==> config.mk <==
export PLATFORM = asap7
export DESIGN_NAME = inc_share_arbiter
export DESIGN_NICKNAME = d
export VERILOG_FILES = /design/src/rtl/inc_share_arbiter.sv
export SDC_FILE = /design/constraint.sdc
export NUM_CORES = 1
export LEC_CHECK = 0
export ABC_AREA = 1
export BUFFER_PORTS_ARGS = -buffer_cell BUFx2_ASAP7_75t_R
export CAP_MARGIN = 20
export CORE_ASPECT_RATIO = 1.5
export CORE_MARGIN = 1
export CORE_UTILIZATION = 61
export CORNER = BC
export DETAILED_ROUTE_END_ITERATION = 7
export PLACE_DENSITY = 0.86
export SLEW_MARGIN = 15
export SYNTH_ARGS = -nofsm -noshare
export SYNTH_HDL_FRONTEND = slang
export SYNTH_SLANG_ARGS = --single-unit
==> constraint.sdc <==
# times in ps, capacitances in fF
create_clock -name clk -period 470 [get_ports clk]
set_input_delay 0 -clock clk [delete_from_list [all_inputs] [get_ports clk]]
set_output_delay 0 -clock clk [all_outputs]
set_load 1 [all_outputs]
==> src/rtl/inc_share_arbiter.sv <==
// Round-robin arbiter time-sharing one 4-bit half-adder-chain incrementer among four counters.
// One clock from req to ack + updated count; no queueing, so a requester holds req level until it sees ack.
module inc_share_arbiter #(
  parameter int NREQ  = 4,
  parameter int WIDTH = 4
) (
  input  logic                    clk,
  input  logic                    rst_n,
  input  logic [NREQ-1:0]         req,
  input  logic [NREQ-1:0]         clr,
  output logic [NREQ-1:0]         ack,
  output logic [NREQ*WIDTH-1:0]   count,
  output logic [NREQ-1:0]         ovf,
  output logic                    busy
);

  localparam int PTRW = $clog2(NREQ);

  typedef enum logic {IDLE, GRANT} state_t;

  state_t               state;
  logic [PTRW-1:0]      ptr;
  logic [NREQ-1:0]      elig;
  logic                 gnt_vld;
  logic [PTRW-1:0]      gnt_idx;
  logic [PTRW-1:0]      probe;
  logic [NREQ-1:0]      gnt_oh;
  logic [WIDTH-1:0]     inc_a;
  logic [WIDTH-1:0]     inc_sum;
  logic                 inc_cout;
  logic [NREQ*WIDTH-1:0] count_nxt;
  logic [NREQ-1:0]      ovf_nxt;

  // A clear always wins over an increment for the same requester.
  assign elig = req & ~clr;

  always_comb begin
    gnt_vld = 1'b0;
    gnt_idx = '0;
    probe   = '0;
    for (int k = 0; k < NREQ; k++) begin
      probe = ptr + PTRW'(k);
      if (!gnt_vld && elig[probe]) begin
        gnt_vld = 1'b1;
        gnt_idx = probe;
      end
    end
  end

  always_comb begin
    gnt_oh = '0;
    for (int i = 0; i < NREQ; i++) begin
      gnt_oh[i] = gnt_vld && (gnt_idx == PTRW'(i));
    end
  end

  always_comb begin
    inc_a = '0;
    for (int i = 0; i < NREQ; i++) begin
      if (gnt_oh[i]) inc_a = count[i*WIDTH +: WIDTH];
    end
  end

  inc_ha_chain #(.WIDTH(WIDTH)) u_inc (
    .a    (inc_a),
    .sum  (inc_sum),
    .cout (inc_cout)
  );

  // Granted lanes take the incrementer result; cleared lanes zero; the rest hold.
  always_comb begin
    count_nxt = count;
    ovf_nxt   = ovf;
    for (int i = 0; i < NREQ; i++) begin
      if (clr[i]) begin
        count_nxt[i*WIDTH +: WIDTH] = '0;
        ovf_nxt[i]                  = 1'b0;
      end else if (gnt_oh[i]) begin
        count_nxt[i*WIDTH +: WIDTH] = inc_sum;
        ovf_nxt[i]                  = ovf[i] | inc_cout;
      end
    end
  end

  always_ff @(posedge clk or negedge rst_n) begin
    if (!rst_n) begin
      state <= IDLE;
      ptr   <= '0;
      ack   <= '0;
      count <= '0;
      ovf   <= '0;
    end else begin
      count <= count_nxt;
      ovf   <= ovf_nxt;
      ack   <= gnt_oh;
      if (gnt_vld) begin
        state <= GRANT;
        ptr   <= gnt_idx + PTRW'(1);
      end else begin
        state <= IDLE;
      end
    end
  end

  assign busy = (state == GRANT);

endmodule

// Ripple chain of half adders computing a + 1 with carry-out.
module inc_ha_chain #(
  parameter int WIDTH = 4
) (
  input  logic [WIDTH-1:0] a,
  output logic [WIDTH-1:0] sum,
  output logic             cout
);

  logic [WIDTH:0] c;

  assign c[0] = 1'b1;

  for (genvar i = 0; i < WIDTH; i++) begin : g_ha
    assign sum[i] = a[i] ^ c[i];
    assign c[i+1] = a[i] & c[i];
  end

  assign cout = c[WIDTH];

endmodule

* Yosys cells after proc, flatten, opt, wreduce, memory -nomap -nowiden
Cells that the tools add are included. Widths: inputs -> output; s select.
Word-level totals: output and inout port bits 25, memory bits (writable) 0, ROM bits 0, word-level logic and storage cells 87, bits in registers 27, memories 0, input port bits 10, bits in latches 0
Cells by class: reductions and logical operators 15, $add $sub $neg 4, multiply operators 0, shifts and indexed selects 0, order comparisons 4, equal/unequal tests 3, mux-type cells 37, bitwise operators 13, divide/modulo/power cells 0
Operators by type and width (number):
- $mux 4 | 12
- $mux 1 | 17
- $lt 2x3->1 const B | 4
- $bmux 1 s2 | 4
- $mux 2 | 4
- $reduce_bool 2->1 | 4
- $logic_and 1x1->1 | 7
- $add 2x1->2 const B | 2
- $add 2x2->2 const B | 2
- $and 4x4->4 | 1
- $eq 2x2->1 const B | 2
- $not 4->4 | 1
- $or 1x1->1 | 4
- $and 1x1->1 | 3
- $logic_not 1->1 | 3
- $xor 1x1->1 | 3
- $eq 2x1->1 const B | 1
- $logic_not 2->1 | 1
- $not 1->1 | 1

* Logic depth before layout (Yosys ltp)
Gate-level depths: netlist (run 1).
depth after elaboration 26, mapped depth 18, depth with buffers taken out 16

* Hierarchy
From an unflattened synthesis (run 1), not the netlist that was laid out.
Second synthesis, totals: cell total of the unflattened synthesis 216, area, all modules 29.014 sq um
Modules (own cells, without submodules):
- inc_share_arbiter | instances 1, cells an instance 208, area an instance 27.964 sq um
- inc_ha_chain | instances 1, cells an instance 8, area an instance 1.050 sq um

* Worst setup path before layout (run 1)
No wires, ideal clock.
path kind flip-flop to flip-flop, from register ptr[0], to register count[7], buffers on the path 2, period minus slack after synthesis 300.5 ps, setup time 15.5 ps, data required time 454.5 ps, setup slack 169.5 ps, cell stages (with the launch flop) 17, arrival time 285.0 ps, cells stage by stage DFFASRHQNx1 -> BUFx6f -> INVx6 -> BUFx12f -> AOI21x1 -> NOR2x2 -> NOR2x2 -> NOR2x2 -> NAND3x1 -> OAI21x1 -> NAND2x2 -> NOR2x1 -> AOI21x1 -> NAND2x1 -> NAND3x2 -> NAND2x2 -> OAI21x1
Between the ends: word-level cells in the longest chain between the ends 23, elaborated cells on any way between the ends 43, those cells by class add/sub: 3; eq/ne: 3; mux: 22; bitwise: 3; reduce/logical: 12
Ends and longest elaborated chain:
- start, declared | line 22 | logic [PTRW-1:0] ptr;
- start signal, assigned | line 98 | ptr <= gnt_idx + PTRW'(1);
- parallel branches: the longest is 23 deep, another holds $add 2x1->2
- end signal, assigned | line 93 | count <= count_nxt;
- end, declared | line 12 | output logic [NREQ*WIDTH-1:0] count,
Several ways; the timed one is not identified. The select of a mux whose other input is x is not followed. A chain may end at the register's enable or synchronous reset.

* Worst setup path after layout (run 1)
Same ends and word-level chain as after synthesis.

==> results list, run 1 <==
- In the final layout, the share of cells above drive strength 1 is 0.320.
* Final setup fails: 0
- In this run the worst hold path is classified as input pin to async pin.
- Detailed routing placed a total of 345 um of wire on M3.
* Count of cells resized by post-cts repair: 0
- The share of synthesized area in the top cell type comes to 0.339.
* Initial core utilization: 0.636
- After detailed routing, the number of vias per cell comes to 5.83.
- In this run the worst path has a maximum fanout of 9.
- The first detailed-routing pass took 2 iterations.
- Worst-margin pin slew: around 96 ps
- Netlist Area Pre-Place: about 30 sq um
- Wire length of the first global-routing pass: roughly 940 um
- Drc violations: 0
* CP Data Arrival Time: 398 ps
- H-tree depth reported by CTS: 1
- The total overflow left after global routing is 0.
- Static timing analysis puts the maximum clock frequency at 2680 MHz.
- The critical path is of the register to register type.
* Count of different cell masters after synthesis: 28
* CTS tree: done
- Hold is met by 3.69 ps.
* Final period demand of the worst path: 373 ps
- Clock skew: 3.63 ps
- Vias in the first global route: 2058
- R2R depth: 14
* Clock tree root driver cell: BUFx2_ASAP7_75t_R
* Cell type with the highest aggregate area in the netlist: DFFASRHQNx1_ASAP7_75t_R
* Total of buffers placed on input and output ports: 34
* Max_cap viols: 0
* Pin count of the biggest net entering global routing: 28
- Of the synthesized area, sequential elements account for 0.339.
- Routability-driven placement finished with a final weighted congestion of ~0.53.
* M4 wire len: about 40 um
- Across every metal layer, demand over resource in global routing totals 0.0896.
- The layout has 249 filler cells.
* Avg Cell Area, Syn: 0.140 sq um
- Relative to the synthesized area, the layout overhead comes to 20.8%.
- In the finished design, the share of the clock period the worst path needs comes to 0.794.
* Area of the core: roughly 47 sq um
- STA classifies the critical path endpoint as a register.
- The final hold violation count is 0.
- Final antenna-violating net count: 0
* Net total in the final layout: 302
- The detailed router put a total of 168 um of wire on M2.
- Setup repair after global routing left no endpoint under its margin.
- Post-synthesis instance total: 216
- Full die area: ~82 sq um
* Startpoint types: register
- Final HPWL from detailed placement: between 400 and 500 um
* Setup TNS: 0 ps
- Status: completed
- Top area cells in the synthesized netlist: DFFASRHQNx1_ASAP7_75t_R, OAI21x1_ASAP7_75t_R, AOI21x1_ASAP7_75t_R, NAND3x1_ASAP7_75t_R, NOR2x2_ASAP7_75t_R
* Highest Signal Layer: M5
- STA puts the critical path data required time at 495 ps.
- For this run, the number of Yosys warnings is 1.
- After detailed routing, the average wire length per cell comes to 1.63 um.
* Number of violations reported at the end of detailed-routing iteration 0: 39
- 0 antenna diodes ended up in the layout.
- Skew-Pair Late Insertion Delay: 38 ps
* Max-slew headroom at the worst pin: 0.699
- Routed wire length: approximately 580 um
- The number of slew-limit violations in the final report was 0.
- For this block, the via count after detailed routing is 2059.
- In this run the horizontal extent of the chip is roughly 7.7 um.
- Synthesis inferred 27 register bits.
* Sink count of the clock tree: 27
* Number of clock buffers inserted by TritonCTS: 3
- Top Ports: 35
- Placement row count: 31
* Buffer depth of the longest clock path: 2
- CTS clock-pin slew for the worst setup and hold paths: 33 ps
- Measured along the y axis, the die boundary spans 10.6 um.
* Post-CTS setup buffer count: 0
-- registers in the layout, summed over array words and instances (netlist names) --
name / flops
busy: 1
ack: 4
ovf: 4
ptr: 2
count: 16
-- final timing paths --
path,from,endpoint,slack [ps]
max,ptr[0]$_DFFE_PN0P_,count[7]$_DFFE_PN0P_,97
min,rst_n,count[4]$_DFFE_PN0P_,4
max reg2reg,ptr[0]$_DFFE_PN0P_,count[7]$_DFFE_PN0P_,97
min reg2reg,count[5]$_DFFE_PN0P_,count[5]$_DFFE_PN0P_,39
max in group asynchronous,rst_n,count[7]$_DFFE_PN0P_,443
min in group clk,clr[3],count[15]$_DFFE_PN0P_,4
-- per-stage QoR --
step	util	cells	worst slack (ps)	area, sq um
final	0.768	353	96.8	36.5
after global routing	0.768	353	87.2	36.5
after CTS	0.768	353	99.8	36.5
after detailed placement	0.736	334	106	34.9
after global placement	0.736	334	110	34.9
after floorplan	-	242	169	31.3
-- critical path, stage by stage (launching register included) --
cell	delay, ps
DFFASRHQNx1_ASAP7_75t_R	85
BUFx3_ASAP7_75t_R	35
AOI21x1_ASAP7_75t_R	20
NOR2x2_ASAP7_75t_R	15
NOR2x2_ASAP7_75t_R	11
NOR2x2_ASAP7_75t_R	10
NAND3x1_ASAP7_75t_R	12
OAI21x1_ASAP7_75t_R	34
NAND2x2_ASAP7_75t_R	35
NOR2x1_ASAP7_75t_R	15
AOI21x1_ASAP7_75t_R	16
NAND2x1_ASAP7_75t_R	13
NAND3x2_ASAP7_75t_R	22
NAND2x2_ASAP7_75t_R	15
OAI21x1_ASAP7_75t_R	11
-- cells by family (layout without fill, tap and decap cells) --
| logic type | after synthesis | in the layout | share of synthesized area |
|---|---|---|---|
| compound gates | 59 | 59 | 0.239 |
| xor+xnor | 4 | 4 | 0.0212 |
| buf+inv | 54 | 103 | 0.102 |
| flops | 27 | 27 | 0.339 |
| other cells | 1 | 27 | 0.00145 |
| simple gates | 71 | 71 | 0.297 |
-- synth_stat cells, drive strengths merged --
cell,n
AND3,1
NAND3,14
NOR2,21
OAI22,13
AND2,3
NOR3,1
AOI22,1
XOR2,2
AO32,4
XNOR2,2
AOI21,18
OR4,1
DFFASRHQN,27
OAI21,21
BUF,5
AO21,2
TIEHI,1
NAND2,30
INV,49
-- cell type report --
type | instances | area, sq um | area share
flip-flops and latches | 27 | 10.2 | 0.281
well taps | 62 | 1.81 | 0.0496
repair buffers | 50 | 3.66 | 0.100
tie cells | 27 | 1.18 | 0.0324
clock buffers | 4 | 0.452 | 0.0124
multi-input cells | 134 | 16.8 | 0.462
inverters | 49 | 2.29 | 0.0628
-- per-layer routing --
metal | vias to the layer above | track usage
M1 | 813 | -
M2 | 1121 | 0.161
M3 | 102 | 0.224
M4 | 23 | 0.0127
M5 | 0 | 0.0278
M6 | 0 | 0
M7 | - | 0
-- placed cells by master (no fill, tap or decap), drive strengths merged --
cell type | Yosys | routed
BUF | 5 | 54
INV | 49 | 49
NAND2 | 30 | 30
DFFASRHQN | 27 | 27
TIEHI | 1 | 27
OAI21 | 21 | 21
NOR2 | 21 | 21
AOI21 | 18 | 18
NAND3 | 14 | 14
OAI22 | 13 | 13
AO32 | 4 | 4
AND2 | 3 | 3
XOR2 | 2 | 2
XNOR2 | 2 | 2
AO21 | 2 | 2
NOR3 | 1 | 1
OR4 | 1 | 1
AOI22 | 1 | 1
AND3 | 1 | 1
-- what timing repair did --
item	in CTS	in global routing
hold buffers	15	0
setup endpoints to repair	0	0
hold endpoints to repair	35	0
Power of run 1 is left out: the tool's default activity adds up to more than one toggle a clock period on the data nets, which glitch-free logic cannot reach.
==> inputs of run 2 (changes only) <==
--- a/config.mk
+++ b/config.mk
@@ -10,10 +10,10 @@
 export CAP_MARGIN = 20
 export CORE_ASPECT_RATIO = 1.5
 export CORE_MARGIN = 1
-export CORE_UTILIZATION = 61
+export CORE_UTILIZATION = 58
 export CORNER = BC
 export DETAILED_ROUTE_END_ITERATION = 7
-export PLACE_DENSITY = 0.86
+export PLACE_DENSITY = 0.82
 export SLEW_MARGIN = 15
 export SYNTH_ARGS = -nofsm -noshare
 export SYNTH_HDL_FRONTEND = slang
==> constraint.sdc (replaced) <==
# times in ps, capacitances in fF
create_clock -name clk -period 390 [get_ports clk]
set_input_delay 0 -clock clk [delete_from_list [all_inputs] [get_ports clk]]
set_output_delay 0 -clock clk [all_outputs]
set_load 1 [all_outputs]
==> run 2 against run 1 <==
  * Register-to-register slack worse by 57 ps
  * Non-clock buffer count is 1 higher
  * Sequential cell count stayed put
  * Critical path type unchanged
  * Largest cell class unchanged
  * Clock skew is 0.97 ps higher
  * Clock-buffer cell count stayed put
  * Worst hold slack worse by 2.3 ps
  * Design area is 0.40% higher
  * Global-route usage hardly changed
  * Die area is 4.0% higher
  * Via count is 1.8% higher
==> results list, run 2 (synthesis gave the netlist of run 1 again) <==
- The run finished with clean final reports.
* Final setup fails: 0
* Maximum clock rate: 2860 MHz
- Drc violations: 0
- Port buffering added 34 buffers.
- Number of cells after detailed placement: roughly 340
- Clock-pin slew was measured on the worst setup and hold paths at 34 ps.
* Commonest cells after routing, fill and taps aside: BUFx2_ASAP7_75t_R, INVx1_ASAP7_75t_R, DFFASRHQNx1_ASAP7_75t_R, TIEHIx1_ASAP7_75t_R, OAI21x1_ASAP7_75t_R
- For the final routed database, the setup TNS stands at 0 ps.
- The worst setup path is captured at a register.
* Sum of buffers and inverters on the critical path: 1
- CTS built an H-tree with a depth of 1.
- The die is just under 8 um wide.
- Leftover overflow at the end of global routing: 0
* Number of violations reported at the end of detailed-routing iteration 0: 41
- In the final layout, the share of cells above drive strength 1 is 0.322.
- Crit-path most repeated cell: NOR2x2_ASAP7_75t_R
- Number of flip-flops in the largest register: 16
- Clock skew: ~4.6 ps
- Net total in the final layout: 303
- The largest single stage delay on the critical path is 72 ps.
- R2R depth: 14
* Final-report max-slew violation count: 0
* CP Data Arrival Time: ~370 ps
* Final period demand of the worst path: between 300 and 400 ps
- DR vias: 2097
- Clock tree root driver cell: BUFx2_ASAP7_75t_R
- The worst setup path is of the register to register kind.
* Pin count of the biggest net entering global routing: 28
- Antenna diode count: 0
* Count of cells resized by post-cts repair: 0
- In this run the tightest slew margin relative to its limit is 0.709.
- Global router's overall resource usage: 0.0900
- The signal on the critical path passes through BUFx3 > AOI21x1 > NOR2x2 > NOR2x2 > NOR2x2 > NAND3x1 > OAI21x1 > NAND2x2 > NOR2x1 > AOI21x1 > NAND2x1 > NAND3x2 > NAND2x2 > OAI21x1.
* Cell with the largest stage delay on the worst path: DFFASRHQNx1_ASAP7_75t_R
* Buffer depth of the longest clock path: 2
- Area growth from synthesis to layout: 21.2%
* Final Hold Fails: 0
- After clock tree synthesis, the setup repair step added 0 buffers.
- In this run the worst path has a maximum fanout of 8.
* Startpoint types: register
- CTS tree: done
* Vias in the first global route: ~2200
- Setup slack on the critical path of the routed design comes to 40.1 ps.
* Final HPWL from detailed placement: 483 um
- The region available for standard cell placement spans 50.4 sq um.
* Top cell family by delay on the critical path: simple AND/OR/NAND/NOR gates
- RSZ-0062 raised after global routing: no
- Crit path depth: 14
* Full die area: 85.5 sq um
- The register with the most flip-flops in the final layout is count.
* Leading registers by flop count: count (16), ack (4), ovf (4)
* Sink count of the clock tree: 27
* Vias per inst: 5.89
- Hold Worst Slack: 1.39 ps
* Path type of the worst min-delay path: input pin to async pin
- Initial core utilization: 0.599
- Final worst path period share: 0.897
- Routed wire length per instance: roughly 1.6 um
- For this design the top-level I/O count stands at 35.
* First drt pass iteration count: 3
* Worst-margin pin slew: 93.1 ps
- Routability-driven placement finished with a final weighted congestion of 0.528.
- In this run the vertical extent of the chip is approximately 11 um.
- After the flow finishes, the layout carries non-filler instances totaling 356.
- Crit path required time: 414 ps
* Post-placement setup slack: 48.6 ps
* Wire length of the first global-routing pass: approximately 980 um
- The library cell used most frequently in the layout, excluding fill and tap cells, is BUFx2_ASAP7_75t_R.
* Placement row count: 32
* Number of clock buffers inserted by TritonCTS: 3
- The final layout contains routed wiring with a total length of 579 um.
- At the later pin of the worst-skew pair, clock insertion delay measures 38 ps.
* Final antenna-violating net count: 0
* Max_cap viols: 0
## run 2: cell count changes in the layout (fill, tap and decap cells not counted)
cell	previous run	this run
BUFx3_ASAP7_75t_R	1	2
## run 2: area by class of cell
class	count	area (sq um)
multi-input combinational	134	16.8
fill	279	13.8
sequential	27	10.2
timing repair buffer	51	3.75
inverter	49	2.29
tap	64	1.87
tie	27	1.18
clock buffer	4	0.452
## run 2: final timing paths
kind                                            from                   end  slack [ps]
worst max-delay path              ptr[0]$_DFFE_PN0P_  count[3]$_DFFE_PN0P_          40
worst min-delay path                           rst_n  count[4]$_DFFE_PN0P_           1
worst max register to register    ptr[0]$_DFFE_PN0P_  count[3]$_DFFE_PN0P_          40
worst min register to register  count[5]$_DFFE_PN0P_  count[5]$_DFFE_PN0P_          39
max in group asynchronous                      rst_n    ovf[3]$_DFFE_PN0P_         358
min in group clk                              clr[1]    ovf[1]$_DFFE_PN0P_           6
## run 2: routing by layer
layer | routed length, um | GRT usage | vias up
M7 | 0 | 0 | -
M6 | 0 | 0 | 0
M5 | 18 | 0.0284 | 0
M4 | 34 | 0.0115 | 22
M3 | 353 | 0.216 | 94
M2 | 172 | 0.172 | 1166
M1 | - | - | 815
## run 2: tightest hold or removal path, delay by kind of cell
family                 cells  cell delay (ps)
buffers and inverters      4               72
## run 2: stage by stage
step	util	cell area, sq um
CTS	0.727	36.6
finish	0.727	36.6
global placement	0.696	35.1
floorplan	-	31.3
detailed placement	0.696	35.1
global route	0.727	36.6
## run 2: what timing repair did
action	CTS	global route
hold endpoints to repair	35	0
endpoints found under the setup margin	0	0
hold buffers	15	0
Power of run 2 is left out for the same reason.
==> inputs of run 3 (changes only) <==
--- a/config.mk
+++ b/config.mk
@@ -8,12 +8,14 @@
 export ABC_AREA = 1
 export BUFFER_PORTS_ARGS = -buffer_cell BUFx2_ASAP7_75t_R
 export CAP_MARGIN = 20
+export CELL_PAD_IN_SITES_DETAIL_PLACEMENT = 1
+export CELL_PAD_IN_SITES_GLOBAL_PLACEMENT = 1
 export CORE_ASPECT_RATIO = 1.5
 export CORE_MARGIN = 1
-export CORE_UTILIZATION = 58
+export CORE_UTILIZATION = 46
 export CORNER = BC
 export DETAILED_ROUTE_END_ITERATION = 7
-export PLACE_DENSITY = 0.82
+export PLACE_DENSITY_LB_ADDON = 0.1
 export SLEW_MARGIN = 15
 export SYNTH_ARGS = -nofsm -noshare
 export SYNTH_HDL_FRONTEND = slang
==> run 3 against run 2 <==
  * The flow now finishes with violations (hold timing)
  * Critical path depth up 1
  * First-iteration DRC count down 9.8%
  * Maximum frequency down 0.43%
  * Largest cell class unchanged
==> results list, run 3 (synthesis gave the netlist of run 1 again) <==
- RR Endpoint: count[15]$_DFFE_PN0P_
* Max_cap viols: 0
- The die is 11.9 um tall.
- X dimension of the die: 8.62 um
- Among the stages of the critical path, the cell type that occurs most often is NOR2x2_ASAP7_75t_R.
* Clock tree root driver cell: BUFx2_ASAP7_75t_R
- Area growth from synthesis to layout: 21.8%
- After floorplanning, the core was sized to cover roughly 64 sq um.
* M3 wire len: 406 um
- Hold Worst Slack: -0.0849 ps
- Initial core utilization: 0.472
- For this design, the CTS-stage hold fixing added 15 buffers.
- The top cell types in the final layout, fill and taps aside, are BUFx2_ASAP7_75t_R, INVx1_ASAP7_75t_R, DFFASRHQNx1_ASAP7_75t_R, TIEHIx1_ASAP7_75t_R, OAI21x1_ASAP7_75t_R.
- In this design, the largest share of critical-path delay is due to simple AND/OR/NAND/NOR gates.
- The die covers roughly 100 sq um.
* M2 WL: about 200 um
- Violated checks: hold timing
* Total of buffers placed on input and output ports: 34
* Antenna diode count: 0
- The total overflow left after global routing is 0.
- Summing all placed instances gives a cell area of 35.4 sq um.
* Global router's overall resource usage: 0.0825
- Placement row count: 36
* Setup TNS: 0 ps
- Share of post-route cells with drive strength above 1: 0.324
- In the detailed route, the total length drawn on M4 is 21 um.
- Pin placement for this block handled 35 I/O pins.
- Post-CTS setup buffer count: 0
- Final instance area: about 37 sq um
- After detailed routing, the average wire length per cell comes to roughly 1.8 um.
- Final setup fails: 0
- Final estimated routing congestion in global placement: 0.548
- Setup repair after global routing left no endpoint under its margin.
- The worst register-to-register path has a setup slack of 39 ps.
- Number of flip-flops in the largest register: 16
* Worst-margin pin slew: around 96 ps
* Register with the most flip-flops: count
* Number of violations reported at the end of detailed-routing iteration 0: 37
- Final Hold Fails: 3
- The worst setup path is of the register to register kind.
- Chain of cells forming the critical path: BUFx3 > OAI21x1 > AOI21x1 > NOR2x2 > NOR2x2 > NOR2x2 > INVx1 > AOI21x1 > NAND2x2 > OAI21x1 > NOR2x2 > NOR2x2 > NAND3x2 > NAND2x2 > OAI21x1
- Leading registers by flop count: count (16), ack (4), ovf (4)
- CP Data Arrival Time: roughly 380 ps
- CTS clock-pin slew for the worst setup and hold paths: 34 ps
* Most common cell after layout, fill and taps aside: BUFx2_ASAP7_75t_R
* Final antenna-violating net count: 0
- Final worst path period share: 0.901
* Drc violations: 0
* Max-slew headroom at the worst pin: 0.701
* Number of clock buffers inserted by TritonCTS: 3
- Final HPWL from detailed placement: roughly 560 um
- Vias per inst: 5.69
- Clock skew: 4.38 ps
- First drt pass iteration count: 3
- After layout, the minimum clock period comes to 351 ps.
* Buffer depth of the longest clock path: 2
- The number of slew-limit violations in the final report came to 0.
* Startpoint types: register
* Path type of the worst min-delay path: input pin to async pin
* DR vias: 2076
- Sum of buffers and inverters on the critical path: 2
- The first global-routing pass estimated 1.06 mm of wire.
* Routed wire length: 647 um
- In the final design database the tool counted between 300 and 400 nets.
- The flow ran to the end, but the final reports show violations.
* Launch point of the worst reg-to-reg path: ptr[0]$_DFFE_PN0P_
- Kind of end point of the critical path: register
* H-tree depth reported by CTS: 1
- The largest individual stage delay along the critical path comes from the cell DFFASRHQNx1_ASAP7_75t_R.
* Count of cells resized by post-cts repair: 0
- Entering global routing, the biggest net connects 28 pins.
- Vias in the first global route: 2172
- Maximum clock rate: 2850 MHz
- CP peak stage delay: between 70 and 80 ps
- The clock drives 27 sinks.
- Crit path required time: 414 ps
- For the worst flop-to-flop path, the logic depth is 15.
* CTS tree: done
- Max Fanout on Critical Path: 9
- For the worst-skew pair, the clock arrives at the later sink with an insertion delay of 38 ps.
[run 3: final cells by class]
type / instances / area (sq um)
Tap cell: 72 / 2.10
Multi-Input combinational cell: 134 / 16.8
Sequential cell: 27 / 10.2
Inverter: 49 / 2.29
Timing Repair Buffer: 52 / 3.83
Fill cell: 497 / 27.3
Clock buffer: 4 / 0.292
Tie cell: 27 / 1.18
[run 3: stage by stage]
step	setup slack (ps)	util	hold WS [ps]	instances
floorplan	89.5	-	-16.9	242
global placement	49.7	0.553	14.2	346
detailed placement	46.7	0.553	14.1	346
CTS	39.8	0.574	3.36	365
global route	22.6	0.574	1.45	365
finish	38.6	0.574	-0.0849	365
[run 3: worst max path at each step]
stage / startpoint / endpoint / cells past startpoint / slack (ps)
final: ptr[0]$_DFFE_PN0P_ / count[15]$_DFFE_PN0P_ / 15 / 39
after global routing: ptr[0]$_DFFE_PN0P_ / count[15]$_DFFE_PN0P_ / 15 / 23
after CTS: ptr[0]$_DFFE_PN0P_ / count[15]$_DFFE_PN0P_ / 15 / 40
after detailed placement: ptr[0]$_DFFE_PN0P_ / count[15]$_DFFE_PN0P_ / 15 / 47
after global placement: ptr[0]$_DFFE_PN0P_ / count[15]$_DFFE_PN0P_ / 15 / 50
after floorplan: ptr[0]$_DFFE_PN0P_ / count[7]$_DFFE_PN0P_ / 16 / 89
[run 3: worst reg2reg max path, stage by stage (launching register included)]
cell	delay [ps]
DFFASRHQNx1_ASAP7_75t_R	73
BUFx3_ASAP7_75t_R	32
OAI21x1_ASAP7_75t_R	18
AOI21x1_ASAP7_75t_R	14
NOR2x2_ASAP7_75t_R	17
NOR2x2_ASAP7_75t_R	13
NOR2x2_ASAP7_75t_R	11
INVx1_ASAP7_75t_R	15
AOI21x1_ASAP7_75t_R	18
NAND2x2_ASAP7_75t_R	27
OAI21x1_ASAP7_75t_R	19
NOR2x2_ASAP7_75t_R	18
NOR2x2_ASAP7_75t_R	15
NAND3x2_ASAP7_75t_R	21
NAND2x2_ASAP7_75t_R	16
OAI21x1_ASAP7_75t_R	11
[run 3: layer usage]
| metal | global-route usage | part of all wire | vias up |
|---|---|---|---|
| M1 | - | - | 817 |
| M2 | 0.140 | 0.30 | 1176 |
| M3 | 0.219 | 0.63 | 63 |
| M4 | 0.00790 | 0.032 | 20 |
| M5 | 0.0251 | 0.036 | 0 |
| M6 | 0 | 0 | 0 |
| M7 | 0 | 0 | - |
Power of run 3 is left out for the same reason.
